<file path="src/rtl/issue_ctrl.sv">
// Issue controller: GPR write scoreboard, in-flight limit, control-transfer
// serialisation and EBREAK drain/halt sequencing between decode and execute.
module issue_ctrl #(
  parameter int unsigned NREGS        = 32,
  parameter int unsigned MAX_INFLIGHT = 4,
  parameter int unsigned CNT_W        = 3
) (
  input  logic             i_clk,
  input  logic             i_rst_n,
  input  logic             i_valid,
  input  logic [4:0]       i_rs1,
  input  logic [4:0]       i_rs2,
  input  logic [4:0]       i_rd,
  input  logic             i_rs1_used,
  input  logic             i_rs2_used,
  input  logic             i_wb_we,
  input  logic             i_ctrl,
  input  logic             i_ebreak,
  input  logic             i_retire,
  input  logic             i_retire_we,
  input  logic [4:0]       i_retire_rd,
  input  logic             i_br_resolve,
  input  logic             i_br_taken,
  output logic             o_issue,
  output logic             o_stall,
  output logic             o_flush,
  output logic             o_halted,
  output logic [CNT_W-1:0] o_in_flight,
  output logic [NREGS-1:0] o_pending,
  output logic             o_err
);

  localparam logic [CNT_W-1:0] MAX_C = CNT_W'(MAX_INFLIGHT);

  typedef enum logic [1:0] {
    S_RUN     = 2'd0,
    S_BR_WAIT = 2'd1,
    S_DRAIN   = 2'd2,
    S_HALT    = 2'd3
  } state_t;

  state_t           r_state;
  state_t           w_state_nxt;

  logic [NREGS-1:0] r_pending;
  logic [CNT_W-1:0] r_in_flight;
  logic             r_flush;
  logic             r_halted;
  logic             r_err;

  logic [NREGS-1:0] w_clr;
  logic [NREGS-1:0] w_eff;
  logic [NREGS-1:0] w_set;
  logic [NREGS-1:0] w_pending_nxt;
  logic             w_hazard;
  logic             w_cap_ok;
  logic             w_issue;
  logic             w_inc;
  logic             w_underflow;
  logic [CNT_W-1:0] w_cnt_nxt;
  logic             w_bad_retire;
  logic             w_bad_resolve;
  logic             w_flush_nxt;
  logic             w_halted_nxt;
  logic             w_err_nxt;

  // Scoreboard bypass, hazard detection, issue decision and counter update
  always_comb begin
    w_clr         = '0;
    w_set         = '0;
    w_eff         = '0;
    w_hazard      = 1'b0;
    w_cap_ok      = 1'b0;
    w_issue       = 1'b0;
    w_inc         = 1'b0;
    w_underflow   = 1'b0;
    w_cnt_nxt     = r_in_flight;
    w_bad_retire  = 1'b0;
    w_bad_resolve = 1'b0;
    w_pending_nxt = r_pending;

    if (i_retire && i_retire_we && (i_retire_rd != 5'd0)) begin
      w_clr = NREGS'(1) << i_retire_rd;
    end
    w_eff = r_pending & ~w_clr;

    w_hazard = (i_rs1_used && (i_rs1 != 5'd0) && w_eff[i_rs1]) ||
               (i_rs2_used && (i_rs2 != 5'd0) && w_eff[i_rs2]) ||
               (i_wb_we    && (i_rd  != 5'd0) && w_eff[i_rd]);

    w_cap_ok = (r_in_flight < MAX_C) || i_retire;

    // EBREAK bypasses hazard and capacity checks; it only needs RUN
    w_issue = i_rst_n && i_valid && (r_state == S_RUN) &&
              (i_ebreak || (!w_hazard && w_cap_ok));

    if (w_issue && i_wb_we && (i_rd != 5'd0) && !i_ebreak) begin
      w_set = NREGS'(1) << i_rd;
    end
    w_pending_nxt = w_eff | w_set;

    w_inc       = w_issue && !i_ebreak;
    w_underflow = i_retire && (r_in_flight == '0);
    if (w_underflow) begin
      w_cnt_nxt = '0;
    end else begin
      w_cnt_nxt = r_in_flight + CNT_W'(w_inc) - CNT_W'(i_retire);
    end

    w_bad_retire  = i_retire && i_retire_we && (i_retire_rd != 5'd0) &&
                    !r_pending[i_retire_rd];
    w_bad_resolve = i_br_resolve && (r_state != S_BR_WAIT);
  end

  // State register
  always_ff @(posedge i_clk or negedge i_rst_n) begin
    if (!i_rst_n) begin
      r_state <= S_RUN;
    end else begin
      r_state <= w_state_nxt;
    end
  end

  // Next-state logic
  always_comb begin
    w_state_nxt = r_state;
    case (r_state)
      S_RUN: begin
        if (w_issue && i_ebreak) begin
          w_state_nxt = S_DRAIN;
        end else if (w_issue && i_ctrl) begin
          w_state_nxt = S_BR_WAIT;
        end
      end
      S_BR_WAIT: begin
        if (i_br_resolve) begin
          w_state_nxt = S_RUN;
        end
      end
      S_DRAIN: begin
        if (w_cnt_nxt == '0) begin
          w_state_nxt = S_HALT;
        end
      end
      S_HALT: begin
        w_state_nxt = S_HALT;
      end
      default: begin
        w_state_nxt = S_RUN;
      end
    endcase
  end

  // Output logic: combinational handshake plus next values of registered outputs
  always_comb begin
    o_issue      = w_issue;
    o_stall      = i_valid && !w_issue;
    w_flush_nxt  = (r_state == S_BR_WAIT) && i_br_resolve && i_br_taken;
    w_halted_nxt = r_halted || (w_state_nxt == S_HALT);
    w_err_nxt    = r_err || w_bad_resolve || w_bad_retire || w_underflow;
  end

  // Registered outputs and scoreboard
  always_ff @(posedge i_clk or negedge i_rst_n) begin
    if (!i_rst_n) begin
      r_pending   <= '0;
      r_in_flight <= '0;
      r_flush     <= 1'b0;
      r_halted    <= 1'b0;
      r_err       <= 1'b0;
    end else begin
      r_pending   <= w_pending_nxt;
      r_in_flight <= w_cnt_nxt;
      r_flush     <= w_flush_nxt;
      r_halted    <= w_halted_nxt;
      r_err       <= w_err_nxt;
    end
  end

  assign o_flush     = r_flush;
  assign o_halted    = r_halted;
  assign o_in_flight = r_in_flight;
  assign o_pending   = r_pending;
  assign o_err       = r_err;

endmodule

</file>
<file path="config.mk">
export PLATFORM = ihp-sg13g2
export DESIGN_NAME = issue_ctrl
export DESIGN_NICKNAME = d
export VERILOG_FILES = /design/src/rtl/issue_ctrl.sv
export SDC_FILE = /design/constraint.sdc
export NUM_CORES = 1
export LEC_CHECK = 0
export BUFFER_PORTS_ARGS = -buffer_cell sg13g2_buf_2
export CORE_MARGIN = 30
export CORE_UTILIZATION = 45
export DETAILED_ROUTE_END_ITERATION = 7
export GPL_TIMING_DRIVEN = 0
export MAX_ROUTING_LAYER = Metal4
export PLACE_DENSITY_LB_ADDON = 0.12
export SYNTH_ARGS = -nofsm -noshare
export SYNTH_HDL_FRONTEND = slang
export SYNTH_SLANG_ARGS = --single-unit
export TNS_END_PERCENT = 50
</file>
<file path="constraint.sdc">
create_clock -name i_clk -period 2.1 [get_ports i_clk]
set_clock_uncertainty 0.15 [all_clocks]
set_input_delay 0.105 -clock i_clk [delete_from_list [all_inputs] [get_ports i_clk]]
set_output_delay 0.105 -clock i_clk [all_outputs]
set_load 0.005 [all_outputs]
</file>
==> results of run 1 <==
## state kept, by name (all words and copies together) (netlist names)
signal	flops
o_err	1
o_flush	1
r_state	2
o_pending	31
o_in_flight	3
o_halted	1
## metal layers
layer	up-vias	global-route usage, %
Metal1	1881	-
Metal5	-	-
Metal4	0	0.776
Metal2	1913	20.9
Metal3	359	13.6
## stage by stage
stage / setup TNS [ps] / util (%)
finish: -0.214 / 59.0
global route: -1200 / 59.0
CTS: -493 / 58.3
detailed placement: -25550 / 51.8
global placement: -12440 / 50.5
floorplan: 0 / -
## how the worst min path moves through the flow
stage / endpoint / slack (ps) / cells past startpoint
floorplan: o_err / 50 / 0
global placement: o_in_flight[2] / 110 / 2
detailed placement: o_in_flight[2] / 110 / 2
CTS: o_pending[19] / 40 / 4
global route: o_in_flight[1] / 50 / 4
finish: o_pending[19] / 60 / 4
## worst min-delay path, cell delays in order
cell and delay [ps]:
buf_8 60, nand4_1 40, buf_4 130, o21ai_1 60
## cell usage after synthesis (all sizes together), types with 3 or more instances
cell,n
nor2b,20
a221oi,8
nand2b,20
nand4,29
dfrbpq,39
a21o,4
mux2,3
and3,5
nor4,4
or4,4
buf,31
or2,5
nand3,37
nor3,14
inv,20
or3,9
mux4,12
a22oi,7
o21ai,53
nand3b,9
a21oi,13
nand2,45
nor2,21
and2,13
## power by group
group | switching, mW | total, mW | internal [mW]
registers | 0.000290 | 0.991 | 0.991
logic | 0.132 | 0.263 | 0.132
clock network | 0.183 | 0.342 | 0.159
total | 0.314 | 1.60 | 1.28
## what timing repair did
| item | CTS | global route |
|---|---|---|
| setup endpoints to repair | 37 | 37 |
| hold buffers | 8 | 0 |
| gates resized for setup | 40 | 12 |
| setup buffers | 38 | 7 |
| hold endpoints to repair | 6 | 0 |
| pin swaps | 42 | 28 |
## cell families after synthesis
family,after synthesis
muxes,15
AOI/OAI and AO/OA,85
xor gates and xnor gates,1
and+or+nand+nor,236
other,1
buffers and inverters,51
DFF,39
## layout make-up
| class | count | area [µm²] | area share [%] |
|---|---|---|---|
| clock buffers | 9 | 131 | 1.69 |
| inverters | 20 | 111 | 1.43 |
| repair buffers | 132 | 1450 | 18.7 |
| multi-input cells | 337 | 3650 | 47.1 |
| flip-flops and latches | 39 | 1910 | 24.7 |
| clock inverters | 1 | 5.44 | 0.0704 |
| plain buffers | 31 | 479 | 6.19 |
| tie cells | 1 | 7.26 | 0.0938 |
==> results by group, run 1 <==
Outcome
  • Failing checks: setup timing
  • Status: finished, violations left

Detailed routing
  • DRC errors left: 0
  • Vias/cell: between 7 and 8
  • Final WL: 20,300 µm
  • Top sig layer: Metal4
  • Metal4 wire length: roughly 2100 µm
  • WL Metal2: a little over 9000 µm
  • Via Count: 4,153
  • Metal3 WL: between 9000 and 10,000 µm
  • Detail Route Antenna Nets: 0
  • DRT iter0 DRCs: around 380
  • Drt pass-1 iters: 5
  • WL/cell: 35.6 µm

Setup path
  • Reg2Reg Setup Slack: around 140 ps
  • R2R cell count: 10
  • FF-to-FF Start: o_pending[10]
  • Startpoint Class: primary input
  • Data required, critical path: 2040 ps
  • Most common cell on crit path: nand4_1
  • Worst Setup Path Type: primary input to flip-flop
  • CP delay by family, top: simple AND/OR/NAND/NOR gates
  • Critical path peak fanout: 8
  • Setup crit end kind: flip-flop
  • CP Capture Point: o_pending[14]
  • Crit-path slowest cell: and3_2
  • Worst Path Buf+Inv: 5
  • RR Endpoint: o_pending[14]
  • Total stage count of the critical path: 15
  • Worst endpoint data arrival time: around 2000 ps
  • Worst setup path startpoint: i_retire_rd[4]
  • Cell Chain, Critical Path: buf_2 -> buf_8 -> buf_8 -> nor2b_2 -> nand3b_1 -> nand4_1 -> nand4_1 -> nor4_2 -> a21oi_1 -> a221oi_1 -> and3_2 -> buf_2 -> nand4_1 -> buf_4 -> o21ai_1
  • Slowest stage delay, CP: approximately 200 ps

Flow run
  • Max_cap viols: 0

Placed design
  • Pre-CTS WS: -867 ps
  • Cell Count Post-Placement: about 510
  • Area after DPL: approximately 6800 µm²
  • Half-perimeter wire length after placement: between 15,000 and 20,000 µm
  • IO buf count: slightly above 60
  • Routability cong.: a little under 0.7

Pwr
  • Peak supply drop: 4.10 mV
  • PwrDens: roughly 210 nW/µm²
  • Pleak: about 380 nW
  • Final total power: 1.60 mW

Yosys
  • Simple-Gate Fraction of Synth Area: ~37%
  • Yosys top cell by area: dfrbpq_1
  • #FFs+latches synth: 39
  • Cells after Synth: ~430
  • Fraction of synthesized area in multiplexers: between 8 and 9%
  • Syn nets: 460
  • Sequential share of the synthesized area: 31.5%
  • Largest cells by area after synthesis: dfrbpq_1 (31%), o21ai_1 (7.9%), mux4_1 (7.5%), nand3_1 (5.5%), nand2_1 (5.4%)
  • Yosys Warn Count: 1
  • Compound-Gate Fraction of Synth Area: about 14%
  • XOR/XNOR share of the synthesized area: 0.239%
  • Largest family of logic cells by synthesized area: simple AND/OR/NAND/NOR gates
  • Top cell type's share of synthesized area: between 30% and 40%
  • Syn Area/Cell: approximately 14 µm²
  • Mapped cell area: approximately 6000 µm²
  • Most used flip-flop cell after synthesis: dfrbpq_1
  • Count of different cell masters after synthesis: 36

CTS
  • CTS tree: done
  • H-tree depth: 3
  • Clock slew at reported path FFs: around 40 ps
  • Skew-Pair Late Insertion Delay: 240 ps
  • Root buf cell: buf_4
  • Clk buf depth: 2
  • Clock tree sinks: 39
  • TritonCTS Buffers: 9

Timing
  • Final Critical Period: between 2000 and 2500 ps
  • # setup viols final: 1
  • Pins over their fanout limit: 0
  • FMAX: between 0.4 and 0.5 GHz
  • Worst Tran Pin Value: approximately 420 ps
  • Number of hold violations in the final report: 0
  • Max-slew headroom: between 80 and 90%
  • RSZ-0062 raised after global routing: true
  • Min Hold Slack: just under 60 ps
  • Final worst-path cycle share: 100%
  • Slew Limit Fails: 0
  • Final worst-path setup slack: -0.214 ps

Cells and area
  • Commonest cells after routing, fill and taps aside: buf_2 (66), buf_1 (57), o21ai_1 (53)
  • Most common cell after layout, fill and taps aside: buf_2
  • Share of layout cells above drive strength 1: 22.1%
  • Layout Nets: 603
  • Cell Count, Final, Fillers Out: 570
  • Final Cell Area: between 7000 and 8000 µm²
  • # diodes: 0
  • P&R area growth vs syn: 27.5%
  • Fillers: about 740

Die
  • Total die area: slightly above 30,000 µm²
  • Core box area: 13,100 µm²
  • Die X: roughly 180 µm
  • # IOs: slightly above 70
  • Die height: between 150 and 200 µm
  • FP Rows: 30
  • Tap Count: 0
  • Starting density of the core: between 40% and 50%

Global route
  • Remaining Overflow, GRT: 0
  • Largest net degree at the start of global routing: 9
  • Initial antenna violation count: 0
  • First-pass GRT wire length: 29,700 µm
  • GRT Util Overall: 11.9%
  • Number of global-route vias before repair: 4,027

Min path
  • Hold Path Origin: i_rd[0]
  • Hold WC Path Type: primary input to flip-flop
Power figures use the tool's default switching activity.
==> run 2, diff against run 1 <==
CORE_UTILIZATION = 52   (was 45)
==> run 2 against run 1 <==
The flow still finishes with violations (setup timing). Worst hold slack improved by 1.8 ps. Via count fell by 0.58%. Register-to-register slack got worse by 70 ps. Wire length fell by 3.8%. Sequential share of layout area fell by 0.092 points. Largest power group unchanged. Clock power fell by 4%. Critical path depth rose by 2. Global-route usage rose by 0.53 points. Sequential power barely moved. Combinational power barely moved. Final cell count fell by 1.1%. Critical path type unchanged. Flip-flop and latch count did not move.
==> results by group, run 2 (synthesis gave the netlist of run 1 again) <==
Outcome
  • Status: finished, violations left
  • Failing checks: setup timing

Detailed routing
  • Detail Route Antenna Nets: 0 (unchanged)
  • DRC errors left: 0 (unchanged)
  • Vias/cell: 7.32 (+0.48%)
  • DRT iter0 DRCs: 500 (+31%)
  • WL/cell: 34.7 µm (-2.8%)
  • Final WL: 19,600 µm (-3.8%)
  • Drt pass-1 iters: 5 (unchanged)
  • Via Count: 4,129 (-0.58%)

Cells and area
  • Share of layout cells above drive strength 1: 20.6% (-1.5 points)
  • Most common cell after layout, fill and taps aside: buf_2
  • Fillers: 575 (-22%)
  • Commonest cells after routing, fill and taps aside: buf_2 (61), buf_1 (56), o21ai_1 (53)
  • P&R area growth vs syn: 28.0%
  • Max reg flops: 31 (unchanged)
  • # diodes: 0 (unchanged)
  • FF+latch area: 1910 µm² (unchanged)
  • Multi-input gate area: 3630 µm² (-0.35%)
  • Final Util: 68.2% (+9.3 points)
  • Layout Nets: 597 (-1.0%)

Timing
  • Worst Tran Pin Value: 359 ps (-56.6 ps)
  • Slew Limit Fails: 0 (unchanged)
  • Pins over their fanout limit: 0 (unchanged)
  • Final worst-path cycle share: 104% (+4.4 points)
  • Number of hold violations in the final report: 0 (unchanged)
  • # setup viols final: 32 (+31)
  • Final worst-path setup slack: -93.1 ps (-92.9 ps)
  • Min Hold Slack: 59.9 ps (+1.76 ps)
  • Max-slew headroom: 85.7% (+2.3 points)
  • Final Critical Period: 2190 ps (+92.9 ps)
  • FMAX: 0.456 GHz (-4.2%)
  • RSZ-0062 raised after global routing: true

Die
  • Tap Count: 0 (unchanged)
  • Starting density of the core: 53.3% (+7.1 points)
  • # IOs: 72 (unchanged)
  • Core box area: 11,400 µm² (-13%)
  • FP Rows: 28 (-6.7%)
  • Total die area: 28,200 µm² (-9.0%)
  • Die X: 168 µm (-4.6%)
  • Die height: 168 µm (-4.6%)

Pwr
  • Peak supply drop: 3.15 mV (-23%)
  • PwrDens: 204 nW/µm² (-1.1%)
  • Pleak: 280 nW (-27%)

CTS
  • CTS tree: done
  • Root buf cell: buf_4
  • Skew-Pair Late Insertion Delay: 240 ps (about the same)
  • Clk buf depth: 2 (unchanged)
  • Clock tree sinks: 39 (unchanged)
  • Clock slew at reported path FFs: 40 ps (about the same)
  • TritonCTS Buffers: 9 (unchanged)
  • H-tree depth: 3 (unchanged)

Global route
  • Initial antenna violation count: 0 (unchanged)
  • Number of global-route vias before repair: 3,965 (-1.5%)
  • Remaining Overflow, GRT: 0 (unchanged)
  • Largest net degree at the start of global routing: 9 (unchanged)
  • First-pass GRT wire length: 28,400 µm (-4.4%)
  • GRT Util Overall: 12.5% (+0.53 points)

Setup path
  • Data required, critical path: 2050 ps (about the same)
  • Startpoint Class: primary input
  • Crit-path slowest cell: a221oi_1
  • Setup crit end kind: flip-flop
  • Cell Chain, Critical Path: buf_16 -> nand3b_1 -> buf_4 -> buf_16 -> buf_16 -> o21ai_1 -> or4_1 -> nand4_1 -> nor4_2 -> a21oi_1 -> a221oi_1 -> and3_2 -> buf_8 -> buf_16 -> nand4_1 -> buf_4 -> o21ai_1
  • Critical path peak fanout: 7 (-1)
  • Worst Setup Path Type: primary input to flip-flop
  • Worst Path Buf+Inv: 7 (+2)
  • CP delay by family, top: simple AND/OR/NAND/NOR gates
  • Slowest stage delay, CP: 200 ps (about the same)
  • Most common cell on crit path: buf_16
  • Worst endpoint data arrival time: 2150 ps (+110 ps)

Placed design
  • IO buf count: 62 (unchanged)
  • Half-perimeter wire length after placement: 14,900 µm (-2.7%)
  • Routability cong.: 0.716 (+4.9%)

Min path
  • Hold WC Path Type: primary input to flip-flop

Flow run
  • Max_cap viols: 0 (unchanged)
## run 2: changes by cell type in the layout (fill, tap and decap cells not counted), sizes merged
| cell | change |
|---|---|
| buf | -6 |
## run 2: per-layer routing
layer,vias up,global-route usage [%],wire length [µm],share of wire (%)
Metal1,1869,-,-,-
Metal2,1920,22.0,8850,45
Metal3,340,14.1,8470,43
Metal4,0,0.883,2240,11
Metal5,-,-,0,0
## run 2: worst min-delay path, stage by stage
cell,delay [ps]
buf_8,70
nand2_1,30
mux2_1,100
mux2_1,90
## run 2: power by group
group	switching, mW	total (mW)	internal [mW]
registers	0.000329	0.992	0.992
clock network	0.170	0.328	0.158
logic	0.130	0.264	0.134
## run 2: stage by stage
step                std cells  setup WS, ps  setup TNS, ps  power (mW)  instance area (µm²)
floorplan                 428          95.2              0        1.14                 6070
global placement          490          -337          -9440        1.20                 6630
detailed placement        511          -807         -21440        1.22                 6780
CTS                       555         -41.6           -196        1.57                 7590
global route              564          -177          -4230        1.63                 7760
finish                    564         -93.1          -1420        1.58                 7760
## run 2: layout make-up
class	instances	share of cell area [%]
multi-input combinational	337	46.8
tie	1	0.0935
sequential	39	24.6
timing repair buffer	128	19.2
inverter	20	1.40
clock buffer	9	1.68
clock inverter	1	0.0701
buffer	29	6.12
## run 2: final timing paths
path                           startpoint        endpoint  slack, ps  cells after the start
setup / recovery           i_retire_rd[1]   o_pending[12]        -90                     17
hold / removal                   i_retire  o_in_flight[1]         60                      4
setup reg to reg            o_pending[29]   o_pending[12]         70                     12
hold reg to reg                  o_halted        o_halted        140                      1
max in group asynchronous         i_rst_n    o_pending[9]       1370                      3
min in group asynchronous         i_rst_n      r_state[0]        130                      2
## run 2: what timing repair did
action,CTS,global route
endpoints found under the hold margin,6,0
endpoints found under the setup margin,37,36
pin swaps,32,27
resized for setup,41,11
setup buffers,30,10
hold buffers,8,0
==> run 3, diff against run 2 <==
==> constraint.sdc (replaced) <==
create_clock -name i_clk -period 2 [get_ports i_clk]
set_clock_uncertainty 0.15 [all_clocks]
set_input_delay 0.2 -clock i_clk [delete_from_list [all_inputs] [get_ports i_clk]]
set_output_delay 0.2 -clock i_clk [all_outputs]
set_load 0.005 [all_outputs]
==> run 3 against run 2 <==
The run still ends with setup timing unresolved. Power is 7.3% higher. Final cell count is 3.5% higher. First-iteration DRC count is 0.40% higher. Non-clock buffer count is 20 higher. Die area stayed put. Sequential power is 5% higher. Clock power is 13% higher. Highest routed layer unchanged.
==> results by group, run 3 (synthesis gave the netlist of run 1 again) <==
Outcome
  • Status: finished, violations left
  • Failing checks: setup timing

CTS
  • H-tree depth: 3 (unchanged)
  • TritonCTS Buffers: 9 (unchanged)
  • Skew-Pair Late Insertion Delay: 240 ps (about the same)
  • Clock slew at reported path FFs: 40 ps (about the same)
  • Root buf cell: buf_4
  • CTS tree: done
  • Clk buf depth: 2 (unchanged)
  • Clock tree sinks: 39 (unchanged)

Cells and area
  • Final Util: 70.4% (+2.2 points)
  • Share of layout cells above drive strength 1: 21.9% (+1.4 points)
  • Max reg flops: 31 (unchanged)
  • # diodes: 0 (unchanged)
  • Commonest cells after routing, fill and taps aside: buf_1 (74), buf_2 (65), o21ai_1 (53)
  • Layout Nets: 617 (+3.4%)
  • P&R area growth vs syn: 32.1%
  • Most common cell after layout, fill and taps aside: buf_1

Pwr
  • Pleak: 269 nW (-3.7%)
  • Peak supply drop: 2.98 mV (-5.5%)
  • Final total power: 1.70 mW (+7.3%)
  • PwrDens: 212 nW/µm² (+4.0%)

Setup path
  • RR Endpoint: o_pending[4]
  • Setup crit end kind: output port
  • Crit-path slowest cell: or4_1
  • Worst endpoint data arrival time: 1970 ps (-180 ps)
  • Slowest stage delay, CP: 230 ps (+30 ps)
  • FF-to-FF Start: o_pending[31]
  • CP delay by family, top: simple AND/OR/NAND/NOR gates
  • Critical path peak fanout: 8 (+1)
  • Startpoint Class: primary input
  • Data required, critical path: 1650 ps (-400 ps)
  • Worst Setup Path Type: primary input to output port
  • Reg2Reg Setup Slack: -80 ps (-150 ps)
  • Worst Path Buf+Inv: 5 (-2)
  • Cell Chain, Critical Path: buf_2 -> buf_8 -> buf_16 -> nor2b_2 -> nand4_1 -> nand2_1 -> mux4_1 -> a221oi_1 -> or4_1 -> a221oi_1 -> buf_1 -> nand2_2 -> o21ai_1 -> nor2_1 -> buf_2
  • R2R cell count: 13 (+1)

Detailed routing
  • Final WL: 20,800 µm (+6.3%)
  • DRC errors left: 0 (unchanged)
  • WL/cell: 35.6 µm (+2.6%)
  • Vias/cell: 7.51 (+2.6%)
  • Via Count: 4,386 (+6.2%)
  • DRT iter0 DRCs: 502 (+0.40%)
  • Drt pass-1 iters: 4 (-1)
  • Detail Route Antenna Nets: 0 (unchanged)

Timing
  • Final Critical Period: approximately 2300 ps
  • Number of hold violations in the final report: 0 (unchanged)
  • # setup viols final: 37 (+16%)
  • Final worst-path setup slack: -325 ps (-232 ps)
  • Worst Tran Pin Value: 377 ps (+17.7 ps)
  • Slew Limit Fails: 0 (unchanged)
  • Final worst-path cycle share: 116%
  • FMAX: ~0.43 GHz
  • Pins over their fanout limit: 0 (unchanged)
  • RSZ-0062 raised after global routing: true
  • Max-slew headroom: 85.0% (-0.71 points)

Placed design
  • Routability cong.: 0.709 (-0.96%)
  • Half-perimeter wire length after placement: 15,000 µm (+0.57%)
  • IO buf count: 62 (unchanged)

Flow run
  • Max_cap viols: 0 (unchanged)

Global route
  • GRT Util Overall: 12.9% (+0.47 points)
  • Largest net degree at the start of global routing: 9 (unchanged)
  • Number of global-route vias before repair: 3,944 (-0.53%)
  • Initial antenna violation count: 0 (unchanged)
  • First-pass GRT wire length: 29,300 µm (+3.3%)
  • Remaining Overflow, GRT: 0 (unchanged)

Min path
  • Hold Path Origin: i_br_resolve
  • Hold WC Path Type: primary input to flip-flop
  • Hold Crit Depth: 3 (-1)
  • Worst hold endpoint: o_err

Die
  • Die height: 168 µm (unchanged)
  • Starting density of the core: 53.3% (unchanged)
  • Die X: 168 µm (unchanged)
  • Core box area: 11,400 µm² (unchanged)
  • # IOs: 72 (unchanged)
  • FP Rows: 28 (unchanged)
  • Total die area: 28,200 µm² (unchanged)
  • Tap Count: 0 (unchanged)
run 3: metrics by stage:
step | hold slack (ps) | cell area (µm²) | setup TNS, ps | setup slack (ps) | std cells
floorplan | 121 | 6100 | -961 | -66.1 | 428
global placement | 125 | 6660 | -15390 | -492 | 490
detailed placement | 128 | 6820 | -27770 | -963 | 512
CTS | 27.0 | 7720 | -6450 | -268 | 570
global route | 30.6 | 8010 | -12540 | -441 | 584
finish | 49.3 | 8010 | -9450 | -325 | 584
run 3: final cells by class:
class                           instances  area, µm²
Clock inverter                          1       5.44
Sequential cell                        39       1910
Clock buffer                            9        131
Fill cell                             550       3370
Inverter                               20        111
Multi-Input combinational cell        337       3660
Tie cell                                1       7.26
Timing Repair Buffer                  146       1670
Buffer                                 31        517
run 3: worst max-delay path by stage:
stage,from,endpoint,slack [ps],depth (start not counted)
after CTS,i_retire_rd[1],o_stall,-270,17
after floorplan,i_retire,o_pending[7],-70,15
final,i_retire_rd[2],o_stall,-320,15
after detailed placement,i_retire_rd[1],o_pending[20],-960,17
after global routing,i_retire_rd[0],o_stall,-440,16
after global placement,i_retire_rd[1],o_pending[15],-490,15
run 3: where the power goes:
part           total [mW]  internal [mW]  switching (mW)
logic               0.287          0.146           0.142
registers            1.04           1.04        0.000313
clock network       0.372          0.167           0.205
run 3: repair_timing:
action,CTS,global route
gates cloned,0,0
endpoints found under the hold margin,3,0
pin swaps,52,31
setup buffers,46,14
endpoints found under the setup margin,37,37
resized for setup,44,20
hold buffers,3,0
run 3: layer usage:
metal / up-vias / GRT usage (%) / wire [µm]
Metal1: 1911 / - / -
Metal5: - / - / 0
Metal3: 455 / 14.3 / 8990
Metal2: 2020 / 23.7 / 9110
Metal4: 0 / 0.394 / 2690
run 3: tightest hold or removal path, cell delays in order:
cell and delay [ps]:
buf_2 60, a21oi_1 70, o21ai_1 50
